## src/rtl/multicycle_control_fsm.sv

```systemverilog
// Multicycle MIPS control unit: sequences fetch/decode/execute one state per clock
// and decodes every DataPath control input from the current state.
module multicycle_control_fsm #(
    parameter logic [5:0] OP_IN  = 6'h3E,
    parameter logic [5:0] OP_OUT = 6'h3F
) (
    input  logic       clk,
    input  logic       reset,
    input  logic [5:0] Op,
    input  logic [5:0] Funct,
    input  logic       Zero,
    output logic       PCWrite,
    output logic [1:0] PCSrc,
    output logic       RegWrite,
    output logic       IorD,
    output logic       MemWrite,
    output logic       IRWrite,
    output logic [1:0] RegDst,
    output logic       MemtoReg,
    output logic       ALUSrcA,
    output logic [1:0] gpio_i,
    output logic [1:0] ALUSrcB,
    output logic [2:0] ALUControl,
    output logic       final_en,
    output logic       illegal,
    output logic [3:0] state_o
);

    localparam logic [3:0] FETCH  = 4'd0;
    localparam logic [3:0] DECODE = 4'd1;
    localparam logic [3:0] MEMADR = 4'd2;
    localparam logic [3:0] MEMRD  = 4'd3;
    localparam logic [3:0] MEMWB  = 4'd4;
    localparam logic [3:0] MEMWR  = 4'd5;
    localparam logic [3:0] REXEC  = 4'd6;
    localparam logic [3:0] RWB    = 4'd7;
    localparam logic [3:0] IEXEC  = 4'd8;
    localparam logic [3:0] IWB    = 4'd9;
    localparam logic [3:0] BRANCH = 4'd10;
    localparam logic [3:0] JUMP   = 4'd11;
    localparam logic [3:0] JAL    = 4'd12;
    localparam logic [3:0] JALWB  = 4'd13;
    localparam logic [3:0] JR     = 4'd14;
    localparam logic [3:0] OUTWB  = 4'd15;

    localparam logic [2:0] ALU_AND = 3'b000;
    localparam logic [2:0] ALU_OR  = 3'b001;
    localparam logic [2:0] ALU_ADD = 3'b010;
    localparam logic [2:0] ALU_SUB = 3'b110;
    localparam logic [2:0] ALU_SLT = 3'b111;

    logic [3:0] state, next_state;

    always_ff @(posedge clk) begin
        if (reset) state <= FETCH;
        else       state <= next_state;
    end

    assign state_o = reset ? 4'd0 : state;

    // Decode is suppressed entirely while reset is high so no strobe can fire.
    always_comb begin
        next_state = FETCH;
        PCWrite    = 1'b0;
        PCSrc      = 2'd0;
        RegWrite   = 1'b0;
        IorD       = 1'b0;
        MemWrite   = 1'b0;
        IRWrite    = 1'b0;
        RegDst     = 2'd0;
        MemtoReg   = 1'b0;
        ALUSrcA    = 1'b0;
        gpio_i     = 2'd0;
        ALUSrcB    = 2'd0;
        ALUControl = ALU_AND;
        final_en   = 1'b0;
        illegal    = 1'b0;
        if (!reset) begin
            case (state)
                FETCH: begin
                    IRWrite = 1'b1; ALUSrcB = 2'd1; ALUControl = ALU_ADD;
                    PCWrite = 1'b1; next_state = DECODE;
                end
                DECODE: begin
                    ALUSrcB = 2'd3; gpio_i = 2'd1; ALUControl = ALU_ADD;
                    case (Op)
                        6'h23, 6'h2B: next_state = MEMADR;
                        6'h00: begin
                            if (Funct == 6'h08)
                                next_state = JR;
                            else if (Funct == 6'h20 || Funct == 6'h22 || Funct == 6'h24 ||
                                     Funct == 6'h25 || Funct == 6'h2A)
                                next_state = REXEC;
                            else
                                illegal = 1'b1;
                        end
                        6'h08, 6'h0D, 6'h0F, OP_IN, OP_OUT: next_state = IEXEC;
                        6'h04, 6'h05: next_state = BRANCH;
                        6'h02: next_state = JUMP;
                        6'h03: next_state = JAL;
                        default: illegal = 1'b1;
                    endcase
                end
                MEMADR: begin
                    ALUSrcA = 1'b1; ALUSrcB = 2'd2; gpio_i = 2'd1; ALUControl = ALU_ADD;
                    next_state = (Op == 6'h2B) ? MEMWR : MEMRD;
                end
                MEMRD: begin
                    IorD = 1'b1; next_state = MEMWB;
                end
                MEMWB: begin
                    MemtoReg = 1'b1; RegWrite = 1'b1;
                end
                MEMWR: begin
                    IorD = 1'b1; MemWrite = 1'b1;
                end
                REXEC: begin
                    ALUSrcA = 1'b1; next_state = RWB;
                    case (Funct)
                        6'h22:   ALUControl = ALU_SUB;
                        6'h24:   ALUControl = ALU_AND;
                        6'h25:   ALUControl = ALU_OR;
                        6'h2A:   ALUControl = ALU_SLT;
                        default: ALUControl = ALU_ADD;
                    endcase
                end
                RWB: begin
                    RegDst = 2'd1; RegWrite = 1'b1;
                end
                IEXEC: begin
                    ALUSrcA = 1'b1; ALUSrcB = 2'd2;
                    ALUControl = (Op == 6'h0D) ? ALU_OR : ALU_ADD;
                    // ori deliberately shares the sign-extended immediate path
                    if (Op == 6'h0F)        gpio_i = 2'd0;
                    else if (Op == OP_IN)   gpio_i = 2'd2;
                    else if (Op == OP_OUT)  gpio_i = 2'd3;
                    else                    gpio_i = 2'd1;
                    next_state = (Op == OP_OUT) ? OUTWB : IWB;
                end
                IWB: begin
                    RegWrite = 1'b1;
                end
                OUTWB: begin
                    final_en = 1'b1;
                end
                BRANCH: begin
                    ALUSrcA = 1'b1; ALUControl = ALU_SUB; PCSrc = 2'd1;
                    PCWrite = (Op == 6'h05) ? !Zero : Zero;
                end
                JUMP: begin
                    PCSrc = 2'd2; PCWrite = 1'b1;
                end
                JAL: begin
                    ALUSrcB = 2'd2; gpio_i = 2'd3; ALUControl = ALU_ADD;
                    PCSrc = 2'd2; PCWrite = 1'b1; next_state = JALWB;
                end
                JALWB: begin
                    RegDst = 2'd2; RegWrite = 1'b1;
                end
                JR: begin
                    ALUSrcA = 1'b1; ALUSrcB = 2'd2; gpio_i = 2'd3; ALUControl = ALU_ADD;
                    PCWrite = 1'b1;
                end
                default: next_state = FETCH;
            endcase
        end
    end

endmodule

```

## config.mk

```make
export PLATFORM = ihp-sg13g2
export DESIGN_NAME = multicycle_control_fsm
export DESIGN_NICKNAME = d
export VERILOG_FILES = /design/src/rtl/multicycle_control_fsm.sv
export SDC_FILE = /design/constraint.sdc
export NUM_CORES = 1
export LEC_CHECK = 0
export ABC_AREA = 1
export BUFFER_PORTS_ARGS = -buffer_cell sg13g2_buf_4
export CAP_MARGIN = 5
export CORE_AREA = 20 20 83 86
export CTS_CLUSTER_DIAMETER = 120
export DETAILED_ROUTE_END_ITERATION = 10
export DIE_AREA = 0 0 103 106
export SYNTH_ARGS = -nofsm -noshare
export SYNTH_HDL_FRONTEND = slang
export SYNTH_SLANG_ARGS = --single-unit
```

## constraint.sdc

```tcl
create_clock -name clk -period 1.36 [get_ports clk]
set_input_delay 0 -clock clk [delete_from_list [all_inputs] [get_ports clk]]
set_output_delay 0 -clock clk [all_outputs]
set_load 0.01 [all_outputs]
```

==> tab_implementation.tex, run 1 <==
\begin{tabular}{lr}
\hline
Metric & Value \\
\hline
\multicolumn{2}{l}{\textbf{Routing}} \\
ANT nets after route & 0 \\
DR iter-0 viols & a little under 60 \\
Top Metal Used & Metal4 \\
Detailed-router iteration count before antenna repair & 4 \\
DRT Metal2 WL & 2280 um \\
Mean routed wirelength per cell & roughly 21 um \\
Post-route DRC violation count & 0 \\
Total routed wirelength & 4240 um \\
Detail Route Metal3 WL & $\sim$1900 um \\
Total via count in the routed design & 1089 \\
Metal4 wire length & approximately 22 um \\
Via density per instance & around 5.4 \\
\multicolumn{2}{l}{\textbf{Placement}} \\
HPWL reported at the end of detailed placement & roughly 3800 um \\
Weighted congestion reported at the end of routability-driven placement & 0.553 \\
Port-buffer cells & 38 \\
\multicolumn{2}{l}{\textbf{Timing}} \\
Final setup TNS & 0 ns \\
Total count of max-transition violations in the final report & 0 \\
Highest achievable clock rate & about 890 MHz \\
Worst hold-check slack & a little under 0.2 ns \\
RSZ-0062 raised after global routing & no \\
Post-Route Skew & about 0.0026 ns \\
Final critical-path share of the clock period & 0.824 \\
Clock period minus worst slack & roughly 1.1 ns \\
Final Hold Viols & 0 \\
Max transition margin & 0.897 \\
Max-fanout violation count & 0 \\
Setup violation total in the final timing report & 0 \\
Measured slew at the worst slew-check pin & roughly 0.26 ns \\
\multicolumn{2}{l}{\textbf{Synthesis}} \\
Synthesized-area fraction occupied by xor and xnor cells & 0 \\
Synthesized cell area & around 0.0014 mm2 \\
Largest family of logic cells by synthesized area & simple AND/OR/NAND/NOR gates \\
Average footprint of a synthesized cell & 9.20 um2 \\
Area share of the largest cell type after synthesis & 0.161 \\
Leading post-synthesis cells by cell area & nor2\_1, nand2\_1, dfrbpq\_1 \\
Sequential-to-total area share from yosys stat & 0.136 \\
Share of cell area taken by muxes after synthesis & 0 \\
Compound-cell area share of the yosys netlist & 0.170 \\
Flip-flop and latch count after synthesis & 4 \\
Synthesized instance count & about 160 \\
Warnings, synthesis & 1 \\
Netlist cell types & 22 \\
Simple logic cell fraction of the synthesized area & 0.580 \\
Cell taking the most area after synthesis & nor2\_1 \\
\multicolumn{2}{l}{\textbf{Worst hold path}} \\
Worst hold-check path type & input pin to register \\
\multicolumn{2}{l}{\textbf{Finish}} \\
Share of cells above drive strength 1 & 0.249 \\
Area overhead of the layout relative to synthesis & 41.1\% \\
Number of flip-flops in the largest register & 4 \\
Largest reg by FF count & state \\
Largest registers ranked by flip-flop count & state: 4 flops \\
Antenna Diode Count & 0 \\
Final-stage net count & 218 \\
\multicolumn{2}{l}{\textbf{Power and ir drop}} \\
Share of total power consumed by net switching & 0.279 \\
Cell internal pwr & 0.276 mW \\
Post-layout power & approximately 0.38 mW \\
Combinational share of power & 0.368 \\
Peak supply drop & $\sim$0.00073 V \\
Leakage power of the design & between 100 and 150 nW \\
Clock network fraction of design power & 0.188 \\
Pwr Density & 188 mW/mm2 \\
Part of the power in registers & 0.444 \\
Switching power & between 0.1 and 0.15 mW \\
\multicolumn{2}{l}{\textbf{Critical path}} \\
Required time at the worst-slack endpoint & about 1.4 ns \\
Worst r2r path cells & 7 \\
Worst Setup Path Type & register to output pin \\
Setup crit start & state[1]\$\_SDFF\_PP0\_ \\
R2r endpoint & state[1]\$\_SDFF\_PP0\_ \\
R2r startpoint & state[1]\$\_SDFF\_PP0\_ \\
Startpoint types & register \\
R2R setup slack & about 0.36 ns \\
Kind of end point of the critical path & output pin \\
Arrival time at the worst endpoint & 1.12 ns \\
Capture point of the critical path & ALUControl[1] \\
Highest fanout seen on the critical path & 4 \\
\multicolumn{2}{l}{\textbf{GRT}} \\
Global route overflow & 0 \\
Number of antenna violations at the first check in global routing & 0 \\
Number of global-route vias before repair & around 1100 \\
Overall routing resource usage & 0.0548 \\
Maximum number of pins on one net before global-route repair & 9 \\
Wire length of the first global-routing pass & 6720 um \\
\multicolumn{2}{l}{\textbf{Floorplanning}} \\
Num rows & 16 \\
Width of the chip & $\sim$100 um \\
Area enclosed by the die boundary & roughly 0.011 mm2 \\
Initial Utilization & 0.383 \\
Placeable core area & between 0.003 and 0.004 mm2 \\
Ports & 39 \\
Count of inserted tapcells & 0 \\
Chip Height & $\sim$110 um \\
\multicolumn{2}{l}{\textbf{Clock network}} \\
Hold bufs inserted after CTS & 0 \\
Cts bufs inserted & 3 \\
Clock latency on the worst-skew pair & around 0.13 ns \\
CTS root buffer & buf\_2 \\
Post-CTS Setup Bufs & 0 \\
Max Buffers Root-to-Sink & 2 \\
Quantity of gates resized following cts & 0 \\
Max H-tree Level & 1 \\
Number of sinks on the clock net & 4 \\
Clock transition at the register clock pins on the worst setup and hold paths after CTS & roughly 0.03 ns \\
CTS tree & built \\
\multicolumn{2}{l}{\textbf{Job}} \\
Number of violations of the max-capacitance limit & 0 \\
\multicolumn{2}{l}{\textbf{Status}} \\
Outcome & complete, no violations \\
\hline
\end{tabular}
cells by family (layout without fill, tap and decap cells):
| family | count (synthesis) | in the layout |
|---|---|---|
| DFF | 4 | 4 |
| other | 1 | 4 |
| and+or+nand+nor | 101 | 101 |
| AOI/OAI and AO/OA | 25 | 25 |
| buffers and inverters | 26 | 67 |
worst min path at each step:
| stage | startpoint | endpoint | slack, ns | depth (start not counted) |
|---|---|---|---|---|
| CTS | Op[3] | state[1]$_SDFF_PP0_ | 0.19 | 4 |
| global placement | reset | state_o[0] | 0.21 | 3 |
| global route | Op[3] | state[1]$_SDFF_PP0_ | 0.19 | 4 |
| finish | Op[3] | state[1]$_SDFF_PP0_ | 0.19 | 4 |
| floorplan | reset | PCSrc[0] | 0.14 | 2 |
| detailed placement | reset | PCSrc[0] | 0.20 | 3 |
cell type report:
class	instances	area, um2
Tie cell	4	29.0
Timing Repair Buffer	40	566
Inverter	24	136
Clock buffer	3	27.2
Fill cell	245	1740
Multi-Input combinational cell	126	1080
Sequential cell	4	196
Yosys cell counts:
master / count
nor2b_1: 3
nand3_1: 10
o21ai_1: 5
nand2b_1: 7
a21oi_1: 15
nand3b_1: 2
nand2_1: 29
buf_4: 1
nor3_1: 11
nor4_2: 1
a221oi_1: 1
dfrbpq_1: 4
inv_2: 3
nand2_2: 1
nor2_2: 4
tiehi: 1
and3_1: 1
a21o_1: 3
inv_1: 21
a22oi_1: 1
nor2_1: 32
buf_1: 1
critical path: stages (launching register included):
cell and delay (ns):
dfrbpq_1 0.21, inv_1 0.07, nor2_1 0.14, nand2_1 0.15, inv_1 0.08, a21oi_1 0.07
and3_1 0.10, a21oi_1 0.07, buf_4 0.11
cell usage in the layout, fill, tap and decap left out:
master	n
nor3_1	11
nand3b_1	2
a21o_1	3
buf_2	3
tiehi	4
a221oi_1	1
nor2_2	4
buf_1	2
buf_4	38
dfrbpq_1	4
and3_1	1
nand2b_1	7
a21oi_1	15
nor2_1	32
nand2_2	1
inv_1	21
nor4_2	1
nand3_1	10
o21ai_1	5
a22oi_1	1
nor2b_1	3
nand2_1	29
inv_2	3
through the flow:
step	std cells	utilization	instance area, um2	setup slack [ns]
finish	201	0.540	2040	0.239
global route	201	0.540	2040	0.121
CTS	201	0.540	2040	0.243
detailed placement	198	0.533	2010	0.381
global placement	198	0.533	2010	0.328
floorplan	160	-	1470	0.518
power by group through the flow:
stage          clock, mW  combinational [mW]  sequential, mW
6_report          0.0719               0.141           0.170
5_1_grt           0.0787               0.156           0.170
4_1_cts           0.0720               0.142           0.170
3_5_place_dp           0               0.141           0.172
3_3_place_gp           0               0.141           0.172
2_1_floorplan          0              0.0677           0.170
per-layer routing:
metal,GRT usage,vias up
Metal2,0.143,490
Metal5,0,-
Metal1,-,590
Metal4,0,0
Metal3,0.0849,9
(Power assumes the default switching activity.)
==> run 2: changes to the inputs <==
==> constraint.sdc (replaced) <==
create_clock -name clk -period 0.95 [get_ports clk]
set_input_delay 0 -clock clk [delete_from_list [all_inputs] [get_ports clk]]
set_output_delay 0 -clock clk [all_outputs]
set_load 0.01 [all_outputs]
==> run 2 against run 1 <==
  * The run now ends with negative setup slack unresolved
  * Critical endpoint is now ALUSrcB[1]
  * Sequential share of layout area down 0.75 points
  * Global-route usage up 0.29 points
  * Worst setup slack worse by 0.25 ns
  * Clock power up 52%
  * Wire length up 5.7%
==> tab_implementation.tex, run 2 (same netlist as run 1, synthesis figures left out) <==
\begin{tabular}{lr}
\hline
Metric & Value \\
\hline
\multicolumn{2}{l}{\textbf{Timing}} \\
Post-Route Skew & 0.00652 ns (+0.00395 ns) \\
Max transition margin & 0.917 (+0.0199) \\
Measured slew at the worst slew-check pin & 0.209 ns (-0.0500 ns) \\
Final setup TNS & -0.0247 ns (-0.0247 ns) \\
Total count of max-transition violations in the final report & 0 (unchanged) \\
Final critical-path share of the clock period & 1.02 \\
Clock period minus worst slack & 0.966 ns \\
Setup violation total in the final timing report & 4 (+4) \\
Setup WS post-layout & -0.0160 ns (-0.255 ns) \\
RSZ-0062 raised after global routing & yes \\
Highest achievable clock rate & slightly above 1000 MHz \\
Final Hold Viols & 0 (unchanged) \\
Max-fanout violation count & 0 (unchanged) \\
\multicolumn{2}{l}{\textbf{Worst hold path}} \\
Hold Startpoint & reset \\
Worst hold-check path type & input pin to output pin \\
\multicolumn{2}{l}{\textbf{Routing}} \\
DR iter-0 viols & 84 (+42\%) \\
Post-route DRC violation count & 0 (unchanged) \\
ANT nets after route & 0 (unchanged) \\
Mean routed wirelength per cell & 20.3 um (-3.9\%) \\
Detailed-router iteration count before antenna repair & 4 (unchanged) \\
Total routed wirelength & 4480 um (+5.7\%) \\
Total via count in the routed design & 1214 (+11\%) \\
Via density per instance & 5.49 (+1.4\%) \\
\multicolumn{2}{l}{\textbf{Finish}} \\
Area overhead of the layout relative to synthesis & 58.7\% \\
Number of flip-flops in the largest register & 4 (unchanged) \\
Highest-count cells in the layout ignoring fill and taps & buf\_4, nor2\_1, nand2\_1 \\
Largest reg by FF count & state \\
Most common library cell in the layout ignoring fill and taps & buf\_4 \\
Share of cells above drive strength 1 & 0.357 (+0.109) \\
Final standard cell area without fillers & 0.00229 mm2 (+12\%) \\
Largest registers ranked by flip-flop count & state: 4 flops \\
Final-stage net count & 238 (+9.2\%) \\
Antenna Diode Count & 0 (unchanged) \\
\multicolumn{2}{l}{\textbf{Floorplanning}} \\
Chip Height & 106 um (unchanged) \\
Count of inserted tapcells & 0 (unchanged) \\
Width of the chip & 103 um (unchanged) \\
Area enclosed by the die boundary & 0.0109 mm2 (unchanged) \\
Num rows & 16 (unchanged) \\
Initial Utilization & 0.383 (unchanged) \\
Placeable core area & 0.00377 mm2 (unchanged) \\
Ports & 39 (unchanged) \\
\multicolumn{2}{l}{\textbf{Power and ir drop}} \\
Leakage power of the design & 107 nW (-9.3\%) \\
Peak supply drop & 0.000807 V (+10\%) \\
Pwr Density & 257 mW/mm2 (+37\%) \\
\multicolumn{2}{l}{\textbf{Status}} \\
Failing checks & negative setup slack \\
Outcome & finished with violations \\
\multicolumn{2}{l}{\textbf{Critical path}} \\
Dominant delay contributor by cell family on the critical path & buffers and inverters \\
Startpoint types & register \\
Critical path's largest stage delay & 0.21 ns (about the same) \\
R2r startpoint & state[0]\$\_SDFF\_PP0\_ \\
Setup crit start & state[0]\$\_SDFF\_PP0\_ \\
Arrival time at the worst endpoint & 0.97 ns (-0.15 ns) \\
Worst Setup Path Type & register to output pin \\
Highest fanout seen on the critical path & 5 (+1) \\
Crit path max-delay cell type & dfrbpq\_2 \\
Count of buffering cells on the critical path with inverters included & 4 (+1) \\
Kind of end point of the critical path & output pin \\
Worst path cell trace & nor2\_2, nand2\_2, nor2\_2, buf\_1, inv\_2, buf\_1, a21oi\_2, buf\_4 \\
Required time at the worst-slack endpoint & 0.95 ns (-0.41 ns) \\
\multicolumn{2}{l}{\textbf{Clock network}} \\
Cts bufs inserted & 3 (unchanged) \\
CTS tree & built \\
Number of sinks on the clock net & 4 (unchanged) \\
CTS root buffer & buf\_2 \\
Max Buffers Root-to-Sink & 2 (unchanged) \\
Clock transition at the register clock pins on the worst setup and hold paths after CTS & 0.03 ns (about the same) \\
Hold bufs inserted after CTS & 0 (unchanged) \\
Clock latency on the worst-skew pair & 0.14 ns (about the same) \\
Max H-tree Level & 1 (unchanged) \\
\multicolumn{2}{l}{\textbf{GRT}} \\
Wire length of the first global-routing pass & 7170 um (+6.8\%) \\
Overall routing resource usage & 0.0577 (+0.00289) \\
Number of global-route vias before repair & 1153 (+0.61\%) \\
Global route overflow & 0 (unchanged) \\
Number of antenna violations at the first check in global routing & 0 (unchanged) \\
Maximum number of pins on one net before global-route repair & 9 (unchanged) \\
\multicolumn{2}{l}{\textbf{Placement}} \\
Weighted congestion reported at the end of routability-driven placement & 0.540 (-2.4\%) \\
HPWL reported at the end of detailed placement & 3870 um (+3.0\%) \\
Pre-CTS WS & -0.0211 ns (-0.402 ns) \\
Cell Area, Placed & 0.00210 mm2 (+4.4\%) \\
Port-buffer cells & 38 (unchanged) \\
\multicolumn{2}{l}{\textbf{Job}} \\
Number of violations of the max-capacitance limit & 0 (unchanged) \\
\hline
\end{tabular}
## run 2: changes by cell type in the layout (fill, tap and decap cells not counted), sizes merged
cell	previous run	this run
buf	43	63
## run 2: worst paths after layout
check | end | slack, ns | depth (start not counted)
min | state_o[0] | 0.19 | 3
max reg2reg | state[2]$_SDFF_PP0_ | 0 | 8
max | ALUSrcB[1] | -0.02 | 8
min reg2reg | state[0]$_SDFF_PP0_ | 0.46 | 3
## run 2: worst register-to-register path, stage delays in order, from the launching register on
cell      delay, ns
dfrbpq_2       0.21
nor2_2         0.08
nand2_2        0.07
nor2_2         0.08
buf_1          0.09
inv_2          0.03
o21ai_1        0.12
nor3_1         0.06
a21oi_1        0.08
## run 2: timing repair
item / 4_1_cts / 5_1_grt
endpoints found under the setup margin: 15 / 16
pin swaps: 4 / 9
gates resized for setup: 19 / 10
setup buffers: 4 / 4
## run 2: power breakdown
part	switching [mW]	internal, mW
logic	0.117	0.115
registers	0.00774	0.239
clock network	0.0476	0.0617
## run 2: through the flow
| stage | power, mW | hold slack, ns | util | std cells |
|---|---|---|---|---|
| 2_1_floorplan | 0.341 | 0.135 | - | 160 |
| 3_3_place_gp | 0.456 | 0.194 | 0.556 | 210 |
| 3_5_place_dp | 0.457 | 0.196 | 0.556 | 210 |
| 4_1_cts | 0.577 | 0.191 | 0.587 | 217 |
| 5_1_grt | 0.622 | 0.199 | 0.607 | 221 |
| 6_report | 0.588 | 0.189 | 0.607 | 221 |
## run 2: routing by layer
layer,routed length [um],vias up,global-route usage,share of wire
Metal4,194,0,0,0.043
Metal3,1950,38,0.0826,0.43
Metal5,0,-,0,0
Metal2,2340,544,0.160,0.52
Metal1,-,632,-,-
## run 2: cell type report
class,instances,area (um2)
clock buffer,3,27.2
fill,228,1480
inverter,24,145
multi-input combinational,126,1150
sequential,4,203
tie,4,29.0
timing repair buffer,60,735
